--- config.mk ---
export PLATFORM = ihp-sg13g2
export DESIGN_NAME = rc4_mem_decrypt
export DESIGN_NICKNAME = d
export VERILOG_FILES = /design/src/rtl/rc4_mem_decrypt.sv
export SDC_FILE = /design/constraint.sdc
export NUM_CORES = 1
export LEC_CHECK = 0
export ABC_AREA = 1
export BUFFER_PORTS_ARGS = -buffer_cell sg13g2_buf_2
export CAP_MARGIN = 20
export CORE_MARGIN = 20
export CORE_UTILIZATION = 50
export CTS_BUF_LIST = sg13g2_buf_8
export DETAILED_ROUTE_END_ITERATION = 7
export PLACE_DENSITY_LB_ADDON = 0.1
export SYNTH_ARGS = -nofsm -noshare
export SYNTH_HDL_FRONTEND = slang
export SYNTH_SLANG_ARGS = --single-unit
--- constraint.sdc ---
create_clock -name clk -period 2.6 [get_ports clk]
set_clock_uncertainty 0.05 [all_clocks]
set_input_delay 0.52 -clock clk [delete_from_list [all_inputs] [get_ports clk]]
set_output_delay 0.52 -clock clk [all_outputs]
set_load 0.005 [all_outputs]
--- src/rtl/rc4_mem_decrypt.sv ---
// RC4 PRGA decryption engine: walks the keystream over an initialised S RAM,
// XORs it with the encrypted ROM and writes plaintext to the decrypted RAM.
module rc4_mem_decrypt #(
  parameter int MSG_MAX = 32
) (
  input  logic       clk,
  input  logic       reset,
  input  logic       start_sig,
  input  logic [7:0] q_data,
  input  logic [7:0] iterations,
  input  logic       valid_test,
  input  logic       other_finished,
  output logic       finish,
  output logic       decrypt_mem_handler,
  output logic [7:0] data,
  output logic [7:0] address,
  output logic [1:0] memory_sel,
  output logic       wen
);

  localparam logic [7:0] MSG_MAX_B = MSG_MAX[7:0];

  localparam logic [1:0] SEL_S   = 2'd0;
  localparam logic [1:0] SEL_ENC = 2'd1;
  localparam logic [1:0] SEL_DEC = 2'd2;

  typedef enum logic [4:0] {
    IDLE, INC_I, WAIT_SI, RD_SI, ADDR_SJ, WAIT_SJ, RD_SJ, WR_I, WR_J,
    ADDR_F, WAIT_F, RD_F, ADDR_E, WAIT_E, RD_E, WR_D, CHK, DONE
  } state_t;

  state_t     state_q, state_d;
  logic [7:0] i_q, i_d, j_q, j_d, k_q, k_d;
  logic [7:0] si_q, si_d, sj_q, sj_d, f_q, f_d, enc_q, enc_d;
  logic [7:0] len_q, len_d;
  logic       finish_q, finish_d, handler_q, handler_d, wen_q, wen_d;
  logic [7:0] data_q, data_d, address_q, address_d;
  logic [1:0] sel_q, sel_d;
  logic [7:0] eff_len;
  logic       go_done;

  assign eff_len = (iterations > MSG_MAX_B) ? MSG_MAX_B : iterations;

  // Every memory read holds address for one wait state before q_data is captured.
  always_comb begin
    state_d   = state_q;
    i_d       = i_q;
    j_d       = j_q;
    k_d       = k_q;
    si_d      = si_q;
    sj_d      = sj_q;
    f_d       = f_q;
    enc_d     = enc_q;
    len_d     = len_q;
    finish_d  = finish_q;
    handler_d = handler_q;
    wen_d     = wen_q;
    data_d    = data_q;
    address_d = address_q;
    sel_d     = sel_q;
    go_done   = 1'b0;

    case (state_q)
      IDLE: begin
        if (start_sig) begin
          i_d   = 8'd0;
          j_d   = 8'd0;
          k_d   = 8'd0;
          len_d = eff_len;
          if (eff_len == 8'd0) begin
            go_done = 1'b1;
          end else begin
            handler_d = 1'b1;
            state_d   = INC_I;
          end
        end
      end
      INC_I: begin
        i_d       = i_q + 8'd1;
        address_d = i_q + 8'd1;
        sel_d     = SEL_S;
        state_d   = WAIT_SI;
      end
      WAIT_SI: state_d = RD_SI;
      RD_SI: begin
        si_d    = q_data;
        j_d     = j_q + q_data;
        state_d = ADDR_SJ;
      end
      ADDR_SJ: begin
        address_d = j_q;
        sel_d     = SEL_S;
        state_d   = WAIT_SJ;
      end
      WAIT_SJ: state_d = RD_SJ;
      RD_SJ: begin
        sj_d    = q_data;
        state_d = WR_I;
      end
      WR_I: begin
        address_d = i_q;
        data_d    = sj_q;
        wen_d     = 1'b1;
        state_d   = WR_J;
      end
      WR_J: begin
        address_d = j_q;
        data_d    = si_q;
        wen_d     = 1'b1;
        state_d   = ADDR_F;
      end
      ADDR_F: begin
        wen_d     = 1'b0;
        address_d = si_q + sj_q;
        sel_d     = SEL_S;
        state_d   = WAIT_F;
      end
      WAIT_F: state_d = RD_F;
      RD_F: begin
        f_d     = q_data;
        state_d = ADDR_E;
      end
      ADDR_E: begin
        sel_d     = SEL_ENC;
        address_d = k_q;
        state_d   = WAIT_E;
      end
      WAIT_E: state_d = RD_E;
      RD_E: begin
        enc_d   = q_data;
        state_d = WR_D;
      end
      WR_D: begin
        sel_d     = SEL_DEC;
        address_d = k_q;
        data_d    = f_q ^ enc_q;
        wen_d     = 1'b1;
        state_d   = CHK;
      end
      CHK: begin
        wen_d = 1'b0;
        if (!valid_test) begin
          go_done = 1'b1;
        end else begin
          k_d = k_q + 8'd1;
          if (k_q + 8'd1 == len_q) go_done = 1'b1;
          else                     state_d = INC_I;
        end
      end
      DONE: wen_d = 1'b0;
      default: state_d = IDLE;
    endcase

    // An abort suppresses whatever bus action this state would have issued.
    if (state_q != IDLE && state_q != DONE && other_finished) begin
      go_done   = 1'b1;
      data_d    = data_q;
      address_d = address_q;
      sel_d     = sel_q;
    end

    if (go_done) begin
      state_d   = DONE;
      finish_d  = 1'b1;
      handler_d = 1'b0;
      wen_d     = 1'b0;
    end
  end

  always_ff @(posedge clk or posedge reset) begin
    if (reset) begin
      state_q   <= IDLE;
      i_q       <= 8'd0;
      j_q       <= 8'd0;
      k_q       <= 8'd0;
      si_q      <= 8'd0;
      sj_q      <= 8'd0;
      f_q       <= 8'd0;
      enc_q     <= 8'd0;
      len_q     <= 8'd0;
      finish_q  <= 1'b0;
      handler_q <= 1'b0;
      wen_q     <= 1'b0;
      data_q    <= 8'd0;
      address_q <= 8'd0;
      sel_q     <= 2'd0;
    end else begin
      state_q   <= state_d;
      i_q       <= i_d;
      j_q       <= j_d;
      k_q       <= k_d;
      si_q      <= si_d;
      sj_q      <= sj_d;
      f_q       <= f_d;
      enc_q     <= enc_d;
      len_q     <= len_d;
      finish_q  <= finish_d;
      handler_q <= handler_d;
      wen_q     <= wen_d;
      data_q    <= data_d;
      address_q <= address_d;
      sel_q     <= sel_d;
    end
  end

  assign finish              = finish_q;
  assign decrypt_mem_handler = handler_q;
  assign wen                 = wen_q;
  assign data                = data_q;
  assign address             = address_q;
  assign memory_sel          = sel_q;

endmodule

# After elaboration in Yosys (flattened, before gate mapping)
# Index checks and enable logic that the tools add are counted.
# word_totals
register_bits	90
inputBits	21
# op_classes
addsub	4
n_lt_le_gt_ge	1
eq_ne	27
mux	27
bitwise_logic	2
n_reduce_logical	28
# op_table
op	n
$pmux W5 S18	1
$pmux W8 S2	3
$eq A5 B4 Y1 const B	8
$pmux W8 S5	1
$mux W5	5
$mux W8	3
$pmux W8 S3	1
$eq A5 B3 Y1 const B	4
$add A8 B1 Y8 const B	2
$add A8 B8 Y8	2
$ne A3 B3 Y1 const B	4
$reduce_and A2 Y1	6
$eq A5 B2 Y1 const B	2
$eq A5 B5 Y1 const B	2
$mux W1	10
$reduce_bool A2 Y1	5
$reduce_bool A5 Y1	2
$reduce_bool A3 Y1	3
$reduce_or A3 Y1	3
$eq A8 B8 Y1	1
$gt A8 B6 Y1 const B	1
$logic_not A8 Y1	1
$ne A2 B2 Y1 const B	4
$xor A8 B8 Y8	1
10 further kinds	14

# Longest topological paths before layout
# Gate-level depths: netlist of run 1.
# depth
ltp_word	9
mapped_depth	16
mapped_depth_nobuf	16

# Worst setup path before layout of run 1
# No wires, ideal clock.
# synth_timing
path_kind	input to register
from	input port q_data[0]
to	register j_q[7]
setup_time_ns	0.119
arrival_time_ns	1.351
path_slack_ns	1.080
path_stages	16
n_path_buf	0
cell_sequence	nand2_1 -> nand2b_2 -> nand2_2 -> nand2_2 -> nand2_1 -> nand2_1 -> nand2_1 -> nand2_1 -> nand2_1 -> nand2_1 -> nand2_2 -> nand2_2 -> nand2_1 -> nand2b_1 -> nand3_1 -> nand2_1
# synth_between
elab_chain_cells	2
# synth_rtl
element	line	rtl
start, declared	9	input logic [7:0] q_data,
$add A8 B8 Y8	87	j_d = j_q + q_data;
$pmux W8 S2	63	case (state_q)
end signal, assigned	190	j_q <= j_d;
end, declared	33	logic [7:0] i_q, i_d, j_q, j_d, k_q, k_d;
# No other way between the ends.
# A chain may end at the register's enable or synchronous reset.

# Worst setup path after layout of run 1
# layout_timing
from	register state_q[0]
to	register j_q[4]
# layout_between
elab_chain_cells	3
word_cells_on_any_way	6
cone_classes	2 x eq/ne; 1 x mux; 3 x reduce/logical
# layout_rtl
element	line	rtl
start, declared	32	state_t state_q, state_d;
start signal, assigned	188	state_q <= state_d;
$eq A5 B2 Y1 or $logic_not A5 Y1 (tied branches)	63	
$reduce_bool A2 Y1 (no line) or $ne A2 B2 Y1 (tied branches)	n/a	
$reduce_and A2 Y1 (no line)	n/a	
# Parallel ways exist; a longest one is shown, timed or not.

==> metrics.txt, run 1 <==
# TYPE chip_impl_metric gauge
chip_impl_info{name="timing.hold.worst.class",value="flip-flop to flip-flop"} 1
chip_impl_metric{name="dr_total_vias",unit=""} 3923
chip_impl_metric{name="hold_viol",unit=""} 0
chip_impl_metric{name="synthCells",unit=""} 569
chip_impl_metric{name="rrSetupSlack",unit="ps"} 940
chip_impl_metric{name="nWellTaps",unit=""} 0
chip_impl_metric{name="critical_path.max_stage_delay",unit="ps"} 310
chip_impl_metric{name="clock_pin_slew_worst_setup_and_hold_paths",unit="ps"} 30
chip_impl_info{name="reg2reg_to",value="j_q[4]$_DFFE_PP0P_"} 1
chip_impl_metric{name="floorplan.die_area",unit="sq mm"} 0.0295
chip_impl_metric{name="metal3WireLength",unit="microns"} 7050
chip_impl_info{name="setup.worst_path.start_class",value="flip-flop"} 1
chip_impl_info{name="critical_path.endpoint",value="j_q[4]$_DFFE_PP0P_"} 1
chip_impl_metric{name="area_growth_from_synthesis_to_layout",unit="%"} 10.8
chip_impl_metric{name="filler_cell_count",unit=""} 963
chip_impl_metric{name="cp_max_fo",unit=""} 8
chip_impl_metric{name="max_freq",unit="MHz"} 601
chip_impl_info{name="setup_repair_after_global_routing_missed_its_margin",value="no"} 1
chip_impl_metric{name="numClockSinks",unit=""} 88
chip_impl_info{name="cp_slowest_cell",value="nor2_1"} 1
chip_impl_metric{name="drt_pre_antenna_iters",unit=""} 4
chip_impl_metric{name="cts-buffers-inserted",unit=""} 17
chip_impl_info{name="run_status",value="finished with violations"} 1
chip_impl_metric{name="boundaryPins",unit=""} 42
chip_impl_metric{name="ys.warnings.count",unit=""} 1
chip_impl_info{name="r2r-start",value="state_q[0]$_DFFE_PP0P_"} 1
chip_impl_metric{name="final-seq-area",unit="sq mm"} 0.00431
chip_impl_metric{name="grt_util_all_layers",unit="%"} 7.65
chip_impl_metric{name="initial_utilization",unit="%"} 51.4
chip_impl_metric{name="final.min_clock_period",unit="ps"} 1660
chip_impl_metric{name="grt_overflow_total",unit=""} 0
chip_impl_info{name="dominantRegCellSynth",value="dfrbpq_1"} 1
chip_impl_metric{name="antenna_violations_before_repair",unit=""} 0
chip_impl_metric{name="globalplace.congestion",unit=""} 0.478
chip_impl_metric{name="wirelength_metal2",unit="microns"} 8380
chip_impl_info{name="cts.root.buffer_cell",value="buf_8"} 1
chip_impl_info{name="worstSetupPathType",value="flip-flop to flip-flop"} 1
chip_impl_metric{name="ys_types",unit=""} 32
chip_impl_metric{name="power.static_leakage",unit="nW"} 502
chip_impl_metric{name="postSynthAreaPerCell",unit="sq um"} 15.3
chip_impl_metric{name="post_cts_hold_fix_bufs",unit=""} 0
chip_impl_info{name="tritoncts",value="built"} 1
chip_impl_info{name="critPathCaptureType",value="flip-flop"} 1
chip_impl_info{name="violations",value="max-fanout violations"} 1
chip_impl_metric{name="wl_metal4",unit="microns"} 438
chip_impl_metric{name="relSlewSlack",unit="%"} 84.9
chip_impl_metric{name="worstPathArrival",unit="ps"} 1720
chip_impl_metric{name="grt_first_pass_wirelength",unit="microns"} 25500
chip_impl_info{name="path_delay_family",value="simple AND/OR/NAND/NOR gates"} 1
chip_impl_metric{name="cap_violations",unit=""} 0
chip_impl_metric{name="synth_nets",unit=""} 590
chip_impl_metric{name="power",unit="mW"} 4.50
chip_impl_metric{name="multi_input_area",unit="sq mm"} 0.00378
chip_impl_metric{name="crit_cells",unit=""} 9
chip_impl_metric{name="buffer_ports.inserted",unit=""} 41
chip_impl_metric{name="postCtsResizedCells",unit=""} 0
chip_impl_info{name="highest_layer",value="Metal4"} 1
chip_impl_metric{name="power_density",unit="mW/mm^2"} 468
chip_impl_metric{name="timing.setup.tns",unit="ps"} 0
chip_impl_metric{name="min_delay_path_depth",unit=""} 1
chip_impl_metric{name="drive_gt1_share",unit="%"} 18.1
chip_impl_metric{name="final-max-slew-violation-count",unit=""} 0
chip_impl_metric{name="ys_seq_elements",unit=""} 88
chip_impl_metric{name="routed_via_density",unit=""} 5.96
chip_impl_metric{name="ff2ff_path_depth",unit=""} 9
chip_impl_metric{name="synth.cell_area",unit="sq mm"} 0.00868
chip_impl_metric{name="report.final.setup_viol",unit=""} 0
chip_impl_metric{name="final_cycle_share",unit="%"} 63.9
chip_impl_metric{name="cp.buffers_inverters",unit=""} 3
chip_impl_metric{name="die_width",unit="microns"} 172
chip_impl_metric{name="postCtsSetupRepairBufs",unit=""} 0
chip_impl_metric{name="wl_per_cell",unit="microns"} 24.1
chip_impl_metric{name="core_area",unit="sq mm"} 0.0169
chip_impl_metric{name="power.ir.vdd_worst",unit="V"} 0.00645
chip_impl_metric{name="number_of_diodes",unit=""} 0
chip_impl_metric{name="post-dp-hpwl",unit="microns"} 12600
chip_impl_metric{name="synth_sequential_area_ratio",unit="%"} 49.6
chip_impl_metric{name="totalWireLength",unit="microns"} 15900
chip_impl_metric{name="placementRows",unit=""} 34
chip_impl_metric{name="clock_tree.htree_level_count",unit=""} 4
chip_impl_metric{name="via_count_of_the_first_global_routing_pass",unit=""} 4100
chip_impl_metric{name="critical_path_required",unit="ps"} 2660
chip_impl_metric{name="drt-initial-drc-count",unit=""} 187
chip_impl_metric{name="residual_drc_count",unit=""} 0
chip_impl_metric{name="grt_start_max_net_pins",unit=""} 17
chip_impl_metric{name="final_nets",unit=""} 673
chip_impl_metric{name="worst_skew_pair.late_latency",unit="ps"} 230
chip_impl_metric{name="cts.path.max_buffers",unit=""} 2
chip_impl_metric{name="tightest_pin_transition",unit="ps"} 378
chip_impl_info{name="cp_cell_sequence",value="nand2_2, nor2_1, inv_2, nor2_1, buf_1, buf_1, o21ai_1, nor2b_1, a21o_1"} 1
chip_impl_info{name="timing.critical_path.from",value="state_q[0]$_DFFE_PP0P_"} 1
chip_impl_metric{name="fanout_violations",unit=""} 1
chip_impl_metric{name="postRouteAntennaNets",unit=""} 0
chip_impl_metric{name="die_height",unit="microns"} 172
-- layout make-up --
cell class              instances  share of cell area, %
clock buffers                  17                   4.17
clock inverters                 8                  0.452
multi-input cells             394                   39.3
inverters                      77                   4.92
flip-flops and latches         88                   44.8
repair buffers                 74                   6.37
-- layout by cell type (no fill, tap or decap), drive strengths merged, types with 3 or more instances in the layout --
master,netlist,layout
a21o,9,9
nand3,33,33
a21oi,33,33
nor3,14,14
nor4,3,3
xnor2,14,14
nand2b,15,15
nor2b,8,8
xor2,17,17
nand2,102,102
mux2,6,6
nor2,59,59
buf,10,91
dfrbpq,88,88
nand4,4,4
o21ai,58,58
a22oi,16,16
inv,77,85
-- state kept, by name (all words and copies together), names as in the netlist, 2 cells and up --
name / cells
address: 8
data: 8
enc_q: 8
f_q: 8
i_q: 8
j_q: 8
k_q: 8
len_q: 6
memory_sel: 2
si_q: 8
sj_q: 8
state_q: 5
-- power by group --
group / internal [mW] / switching, mW / total [mW]
sequential: 2.30 / 0.213 / 2.51
combinational: 0.469 / 0.687 / 1.16
clock: 0.485 / 0.349 / 0.835
-- metal layers --
layer	GRT usage [%]	vias to the layer above
Metal3	12.3	60
Metal1	-	2109
Metal5	0	-
Metal2	19.0	1754
Metal4	0	0
-- Yosys cell counts, types with 16 or more instances --
| library cell | instances | share of area (%) |
|---|---|---|
| dfrbpq_1 | 88 | 50 |
| nand2_1 | 83 | 6.9 |
| inv_1 | 61 | 3.8 |
| o21ai_1 | 58 | 6.1 |
| nor2_1 | 45 | 3.8 |
| nand3_1 | 33 | 3.4 |
| a21oi_1 | 32 | 3.3 |
| nand2_2 | 19 | 2.4 |
| xor2_1 | 17 | 2.8 |
| a22oi_1 | 16 | 2.0 |
-- cells by family after synthesis --
kind of cell	Yosys count	share of synthesized area, %
simple gates	239	23.9
compound gates	118	13.2
flops	88	49.6
buf+inv	87	6.79
xor+xnor	31	5.18
mux	6	1.25
-- how the worst min path moves through the flow --
stage                                          from                               to
floorplan                        finish$_DFFE_PP0P_               finish$_DFFE_PP0P_
finish                           finish$_DFFE_PP0P_               finish$_DFFE_PP0P_
global placement                 finish$_DFFE_PP0P_               finish$_DFFE_PP0P_
global route        decrypt_mem_handler$_DFFE_PP0P_  decrypt_mem_handler$_DFFE_PP0P_
CTS                              finish$_DFFE_PP0P_               finish$_DFFE_PP0P_
detailed placement               finish$_DFFE_PP0P_               finish$_DFFE_PP0P_
-- through the flow --
stage | hold WS [ps] | utilization, % | setup slack, ps | cell area [sq um] | instances
after floorplan | 221 | - | 301 | 8680 | 569
after global placement | 223 | 54.3 | 918 | 9180 | 633
after detailed placement | 223 | 54.3 | 882 | 9180 | 633
after CTS | 233 | 56.9 | 897 | 9630 | 658
after global routing | 262 | 56.9 | 733 | 9630 | 658
final | 232 | 56.9 | 937 | 9630 | 658
Note: power is estimated with default switching activity, not from simulation.
==> inputs of run 2 (changes only) <==
- clock period: 2.6 -> 1.7 ns (I/O delays scaled with it)
==> metrics.txt, run 2 (synthesis gave the netlist of run 1 again) <==
# TYPE chip_impl_metric gauge
chip_impl_metric{name="critical_path.max_stage_delay",unit="ps"} 240
chip_impl_metric{name="switching_share",unit="%"} 27.8
chip_impl_info{name="cp_cell_sequence",value="inv_1, nor3_1, nand2_2, nor2b_2, nand2_2, inv_4, nand3_1, nand2_2, buf_2, inv_1, mux2_1"} 1
chip_impl_metric{name="tightest_pin_transition",unit="ps"} 341
chip_impl_info{name="run_status",value="finished with violations"} 1
chip_impl_metric{name="final-max-slew-violation-count",unit=""} 0
chip_impl_metric{name="grt_start_max_net_pins",unit=""} 17
chip_impl_metric{name="filler_cell_count",unit=""} 946
chip_impl_metric{name="post-dp-hpwl",unit="microns"} 12900
chip_impl_metric{name="grt_first_pass_wirelength",unit="microns"} 25600
chip_impl_info{name="setup_repair_after_global_routing_missed_its_margin",value="no"} 1
chip_impl_metric{name="drive_gt1_share",unit="%"} 18.3
chip_impl_metric{name="relSlewSlack",unit="%"} 86.4
chip_impl_info{name="cp_slowest_cell",value="dfrbpq_1"} 1
chip_impl_metric{name="fanout_violations",unit=""} 1
chip_impl_metric{name="multi_input_area",unit="sq mm"} 0.00378
chip_impl_metric{name="core_area",unit="sq mm"} 0.0169
chip_impl_metric{name="power.static_leakage",unit="nW"} 500
chip_impl_metric{name="drt_pre_antenna_iters",unit=""} 4
chip_impl_metric{name="internal-power",unit="mW"} 4.99
chip_impl_metric{name="report.final.setup_viol",unit=""} 0
chip_impl_metric{name="number_of_diodes",unit=""} 0
chip_impl_metric{name="grt_overflow_total",unit=""} 0
chip_impl_info{name="layout_common_cells",value="88 x dfrbpq_1, 83 x nand2_1, 68 x inv_1, 58 x o21ai_1, 45 x nor2_1"} 1
chip_impl_metric{name="cap_violations",unit=""} 0
chip_impl_metric{name="drt-initial-drc-count",unit=""} 172
chip_impl_info{name="timing.hold.worst.class",value="flip-flop to flip-flop"} 1
chip_impl_info{name="path_common_cell",value="nand2_2"} 1
chip_impl_metric{name="power_switching",unit="mW"} 1.93
chip_impl_metric{name="post_cts_hold_fix_bufs",unit=""} 0
chip_impl_info{name="layout_commonest_cell",value="dfrbpq_1"} 1
chip_impl_metric{name="placementRows",unit=""} 34
chip_impl_metric{name="area_growth_from_synthesis_to_layout",unit="%"} 11.7
chip_impl_metric{name="hold_viol",unit=""} 0
chip_impl_metric{name="cp_max_fo",unit=""} 8
chip_impl_metric{name="worstPathArrival",unit="ps"} 1610
chip_impl_info{name="violations",value="max-fanout violations"} 1
chip_impl_metric{name="cts.path.max_buffers",unit=""} 2
chip_impl_metric{name="antenna_violations_before_repair",unit=""} 0
chip_impl_metric{name="residual_drc_count",unit=""} 0
chip_impl_metric{name="power.sequential.fraction",unit="%"} 55.3
chip_impl_metric{name="buffer_ports.inserted",unit=""} 41
chip_impl_metric{name="rrSetupSlack",unit="ps"} 150
chip_impl_metric{name="floorplan.die_area",unit="sq mm"} 0.0295
chip_impl_metric{name="final.min_clock_period",unit="ps"} 1550
chip_impl_metric{name="final-seq-area",unit="sq mm"} 0.00431
chip_impl_metric{name="postCtsResizedCells",unit=""} 0
chip_impl_metric{name="globalplace.congestion",unit=""} 0.483
chip_impl_metric{name="boundaryPins",unit=""} 42
chip_impl_metric{name="clock_pin_slew_worst_setup_and_hold_paths",unit="ps"} 30
chip_impl_metric{name="via_count_of_the_first_global_routing_pass",unit=""} 4066
chip_impl_metric{name="hold_ws",unit="ps"} 234
chip_impl_metric{name="die_height",unit="microns"} 172
chip_impl_metric{name="final_cycle_share",unit="%"} 91.2
chip_impl_info{name="critPathCaptureType",value="flip-flop"} 1
chip_impl_info{name="cts.root.buffer_cell",value="buf_8"} 1
chip_impl_info{name="tritoncts",value="built"} 1
chip_impl_metric{name="cts-buffers-inserted",unit=""} 17
chip_impl_metric{name="power.combinational.fraction",unit="%"} 26.2
chip_impl_metric{name="routed_via_density",unit=""} 5.92
chip_impl_metric{name="final_nets",unit=""} 682
chip_impl_metric{name="critical_path_required",unit="ps"} 1760
chip_impl_metric{name="max_freq",unit="MHz"} 645
chip_impl_metric{name="nWellTaps",unit=""} 0
chip_impl_metric{name="dr_total_vias",unit=""} 3950
chip_impl_metric{name="power_density",unit="mW/mm^2"} 713
chip_impl_metric{name="initial_utilization",unit="%"} 51.4
chip_impl_metric{name="finish.instance_area",unit="sq mm"} 0.00970
chip_impl_metric{name="postCtsSetupRepairBufs",unit=""} 0
chip_impl_metric{name="dpl_cell_area",unit="sq mm"} 0.00925
chip_impl_info{name="worstSetupPathType",value="flip-flop to flip-flop"} 1
chip_impl_metric{name="timing.setup.tns",unit="ps"} 0
chip_impl_metric{name="power",unit="mW"} 6.92
chip_impl_metric{name="layout.core_utilization",unit="%"} 57.4
chip_impl_metric{name="numClockSinks",unit=""} 88
chip_impl_metric{name="postRouteAntennaNets",unit=""} 0
chip_impl_info{name="setup.worst_path.start_class",value="flip-flop"} 1
chip_impl_metric{name="clock_tree.htree_level_count",unit=""} 4
chip_impl_metric{name="grt_util_all_layers",unit="%"} 7.73
chip_impl_metric{name="totalWireLength",unit="microns"} 16000
chip_impl_metric{name="power.ir.vdd_worst",unit="V"} 0.00930
chip_impl_metric{name="wl_per_cell",unit="microns"} 24.0
chip_impl_metric{name="die_width",unit="microns"} 172
chip_impl_metric{name="proportion_of_power_drawn_by_the_clock_network",unit="%"} 18.5
chip_impl_metric{name="worst_skew_pair.late_latency",unit="ps"} 230
run 2: cell count changes in the layout (fill, tap and decap cells not counted), sizes merged:
cell	change
buf	+9
run 2: cell type report:
type	instances	share of cell area [%]
Timing Repair Buffer	83	7.04
Sequential cell	88	44.5
Clock inverter	8	0.449
Inverter	77	4.90
Multi-Input combinational cell	394	39.0
Clock buffer	17	4.14
run 2: worst paths after layout:
path / start / to / cells after the start
max: state_q[0]$_DFFE_PP0P_ / address[1]$_DFFE_PP0P_ / 11
min: finish$_DFFE_PP0P_ / finish$_DFFE_PP0P_ / 1
max reg2reg: state_q[0]$_DFFE_PP0P_ / address[1]$_DFFE_PP0P_ / 11
min reg2reg: finish$_DFFE_PP0P_ / finish$_DFFE_PP0P_ / 1
max in group asynchronous: reset / wen$_DFFE_PP0P_ / 4
min in group asynchronous: reset / si_q[6]$_DFFE_PP0P_ / 2
run 2: critical path, delay by kind of cell (launching register included):
family                 cells  cell delay, ps
DFF                        1             240
and+or+nand+nor            6             640
buffers and inverters      4             330
muxes                      1             160
run 2: power groups by stage:
stage                     combinational, mW  sequential [mW]  clock, mW
after detailed placement               1.81             3.86          0
final                                  1.81             3.83       1.28
after global placement                 1.78             3.85          0
after floorplan                        1.34             3.77          0
after CTS                              1.82             3.84       1.30
after global routing                   2.04             3.88       1.39
run 2: through the flow:
stage,worst slack [ps],instances
final,149,667
after global routing,7.32,667
after CTS,150,667
after detailed placement,158,642
after global placement,166,642
after floorplan,335,569
run 2: per-layer routing:
metal,GRT usage [%],wire (microns)
Metal5,0,0
Metal4,0.172,427
Metal3,12.4,7140
Metal2,19.1,8420
==> inputs of run 3 (changes only) <==
- BUFFER_PORTS_ARGS: -buffer_cell sg13g2_buf_2 -> default
- DONT_BUFFER_PORTS: default -> 1
==> metrics.txt, run 3 (synthesis gave the netlist of run 1 again) <==
# TYPE chip_impl_metric gauge
chip_impl_metric{name="die_height",unit="microns"} 172
chip_impl_metric{name="power.combinational.fraction",unit="%"} 24.6
chip_impl_metric{name="floorplan.die_area",unit="sq mm"} 0.0295
chip_impl_metric{name="critical_path_required",unit="ps"} 1760
chip_impl_metric{name="post-dp-hpwl",unit="microns"} 12900
chip_impl_metric{name="report.final.setup_viol",unit=""} 0
chip_impl_metric{name="dr_total_vias",unit=""} 3935
chip_impl_metric{name="switching_share",unit="%"} 27.9
chip_impl_metric{name="proportion_of_power_drawn_by_the_clock_network",unit="%"} 18.8
chip_impl_metric{name="area_growth_from_synthesis_to_layout",unit="%"} 7.63
chip_impl_metric{name="timing.setup.tns",unit="ps"} 0
chip_impl_metric{name="grt_first_pass_wirelength",unit="microns"} 25700
chip_impl_metric{name="totalWireLength",unit="microns"} 16100
chip_impl_info{name="layout_common_cells",value="88 x dfrbpq_1, 83 x nand2_1, 68 x inv_1, 58 x o21ai_1, 44 x nor2_1"} 1
chip_impl_metric{name="grt_util_all_layers",unit="%"} 7.76
chip_impl_metric{name="cts-buffers-inserted",unit=""} 17
chip_impl_metric{name="power_switching",unit="mW"} 1.90
chip_impl_metric{name="hold_ws",unit="ps"} 164
chip_impl_metric{name="placementRows",unit=""} 34
chip_impl_info{name="cts.root.buffer_cell",value="buf_8"} 1
chip_impl_info{name="setup_repair_after_global_routing_missed_its_margin",value="no"} 1
chip_impl_metric{name="worst_skew_pair.late_latency",unit="ps"} 230
chip_impl_metric{name="worstPathArrival",unit="ps"} 1600
chip_impl_info{name="critPathCaptureType",value="flip-flop"} 1
chip_impl_metric{name="grt_overflow_total",unit=""} 0
chip_impl_metric{name="filler_cell_count",unit=""} 975
chip_impl_metric{name="post_cts_hold_fix_bufs",unit=""} 0
chip_impl_info{name="run_status",value="finished with violations"} 1
chip_impl_metric{name="clock_pin_slew_worst_setup_and_hold_paths",unit="ps"} 30
chip_impl_metric{name="power",unit="mW"} 6.81
chip_impl_metric{name="power.static_leakage",unit="nW"} 513
chip_impl_metric{name="cp_max_fo",unit=""} 8
chip_impl_metric{name="final_nets",unit=""} 643
chip_impl_info{name="worstSetupPathType",value="flip-flop to flip-flop"} 1
chip_impl_metric{name="drt-initial-drc-count",unit=""} 189
chip_impl_metric{name="antenna_violations_before_repair",unit=""} 0
chip_impl_metric{name="tightest_pin_transition",unit="ps"} 272
chip_impl_metric{name="numClockSinks",unit=""} 88
chip_impl_metric{name="power_density",unit="mW/mm^2"} 729
chip_impl_metric{name="grt_start_max_net_pins",unit=""} 17
chip_impl_metric{name="core_area",unit="sq mm"} 0.0169
chip_impl_metric{name="final_cycle_share",unit="%"} 90.8
chip_impl_metric{name="drt_pre_antenna_iters",unit=""} 4
chip_impl_metric{name="residual_drc_count",unit=""} 0
chip_impl_info{name="layout_commonest_cell",value="dfrbpq_1"} 1
chip_impl_info{name="timing.hold.worst.class",value="input port to flip-flop"} 1
chip_impl_info{name="violations",value="max-fanout violations"} 1
chip_impl_metric{name="final-max-slew-violation-count",unit=""} 0
chip_impl_metric{name="wl_per_cell",unit="microns"} 25.6
chip_impl_metric{name="cap_violations",unit=""} 0
chip_impl_metric{name="max_freq",unit="MHz"} 648
chip_impl_metric{name="buffer_ports.inserted",unit=""} 0
chip_impl_info{name="tritoncts",value="built"} 1
chip_impl_metric{name="die_width",unit="microns"} 172
chip_impl_metric{name="via_count_of_the_first_global_routing_pass",unit=""} 4048
chip_impl_metric{name="internal-power",unit="mW"} 4.91
chip_impl_metric{name="initial_utilization",unit="%"} 51.4
chip_impl_metric{name="cts.path.max_buffers",unit=""} 2
chip_impl_metric{name="postRouteAntennaNets",unit=""} 0
chip_impl_metric{name="clock_tree.htree_level_count",unit=""} 4
chip_impl_metric{name="drive_gt1_share",unit="%"} 13.4
chip_impl_metric{name="fanout_violations",unit=""} 1
chip_impl_metric{name="boundaryPins",unit=""} 42
chip_impl_info{name="setup.worst_path.start_class",value="flip-flop"} 1
chip_impl_metric{name="globalplace.congestion",unit=""} 0.483
chip_impl_metric{name="nWellTaps",unit=""} 0
chip_impl_metric{name="power.ir.vdd_worst",unit="V"} 0.00864
chip_impl_metric{name="number_of_diodes",unit=""} 0
chip_impl_metric{name="final.min_clock_period",unit="ps"} 1540
chip_impl_metric{name="hold_viol",unit=""} 0
chip_impl_metric{name="power.sequential.fraction",unit="%"} 56.6
chip_impl_metric{name="relSlewSlack",unit="%"} 89.2
chip_impl_metric{name="routed_via_density",unit=""} 6.27
-- run 3: final cells by class --
type	instances	area (sq um)	area share (%)
flip-flops and latches	88	4310	46.1
clock buffers	17	401	4.29
multi-input cells	394	3790	40.5
inverters	77	475	5.09
repair buffers	44	328	3.51
clock inverters	8	43.5	0.466
-- run 3: through the flow --
stage | setup WS, ps | util, % | cell area, sq um | cells
2_1_floorplan | 335 | - | 8690 | 569
3_3_place_gp | 176 | 52.6 | 8900 | 603
3_5_place_dp | 172 | 52.6 | 8900 | 603
4_1_cts | 141 | 55.3 | 9340 | 628
5_1_grt | 10.2 | 55.3 | 9350 | 628
6_report | 156 | 55.3 | 9350 | 628
-- run 3: timing repair --
| item | in CTS | in global routing |
|---|---|---|
| setup buffers | 0 | 0 |
| gates resized for setup | 0 | 1 |
| setup endpoints to repair | 0 | 2 |
-- run 3: path summary, 6_finish.rpt --
| kind | slack (ps) | to | depth (start not counted) | from |
|---|---|---|---|---|
| setup / recovery | 160 | address[2]$_DFFE_PP0P_ | 11 | state_q[0]$_DFFE_PP0P_ |
| hold / removal | 160 | len_q[3]$_DFFE_PP0P_ | 2 | iterations[3] |
| setup reg to reg | 160 | address[2]$_DFFE_PP0P_ | 11 | state_q[0]$_DFFE_PP0P_ |
| hold reg to reg | 250 | enc_q[5]$_DFFE_PP0P_ | 2 | enc_q[5]$_DFFE_PP0P_ |
| max in group asynchronous | 860 | enc_q[4]$_DFFE_PP0P_ | 3 | reset |
| min in group asynchronous | 270 | i_q[5]$_DFFE_PP0P_ | 1 | reset |
-- run 3: metal layers --
metal | track usage (%) | vias to the layer above | wire length (microns)
Metal4 | 0.156 | 0 | 343
Metal2 | 18.7 | 1822 | 8330
Metal3 | 12.8 | 64 | 7420
Metal1 | - | 2049 | -
Metal5 | 0 | - | 0
-- run 3: critical path, cell delays in order (launching register included) --
cell	delay, ps
dfrbpq_1	240
inv_1	80
nor3_1	180
nand2_2	140
nor2b_2	120
nand2_2	60
inv_4	60
nand3_1	50
nand2_2	150
buf_1	140
a21oi_1	80
a21o_1	80
-- run 3: power by group through the flow --
| stage | clock (mW) | sequential [mW] | combinational (mW) |
|---|---|---|---|
| after floorplan | 0 | 3.77 | 1.34 |
| after global placement | 0 | 3.89 | 1.63 |
| after detailed placement | 0 | 3.90 | 1.66 |
| after CTS | 1.31 | 3.87 | 1.67 |
| after global routing | 1.39 | 3.92 | 1.88 |
| final | 1.28 | 3.86 | 1.68 |
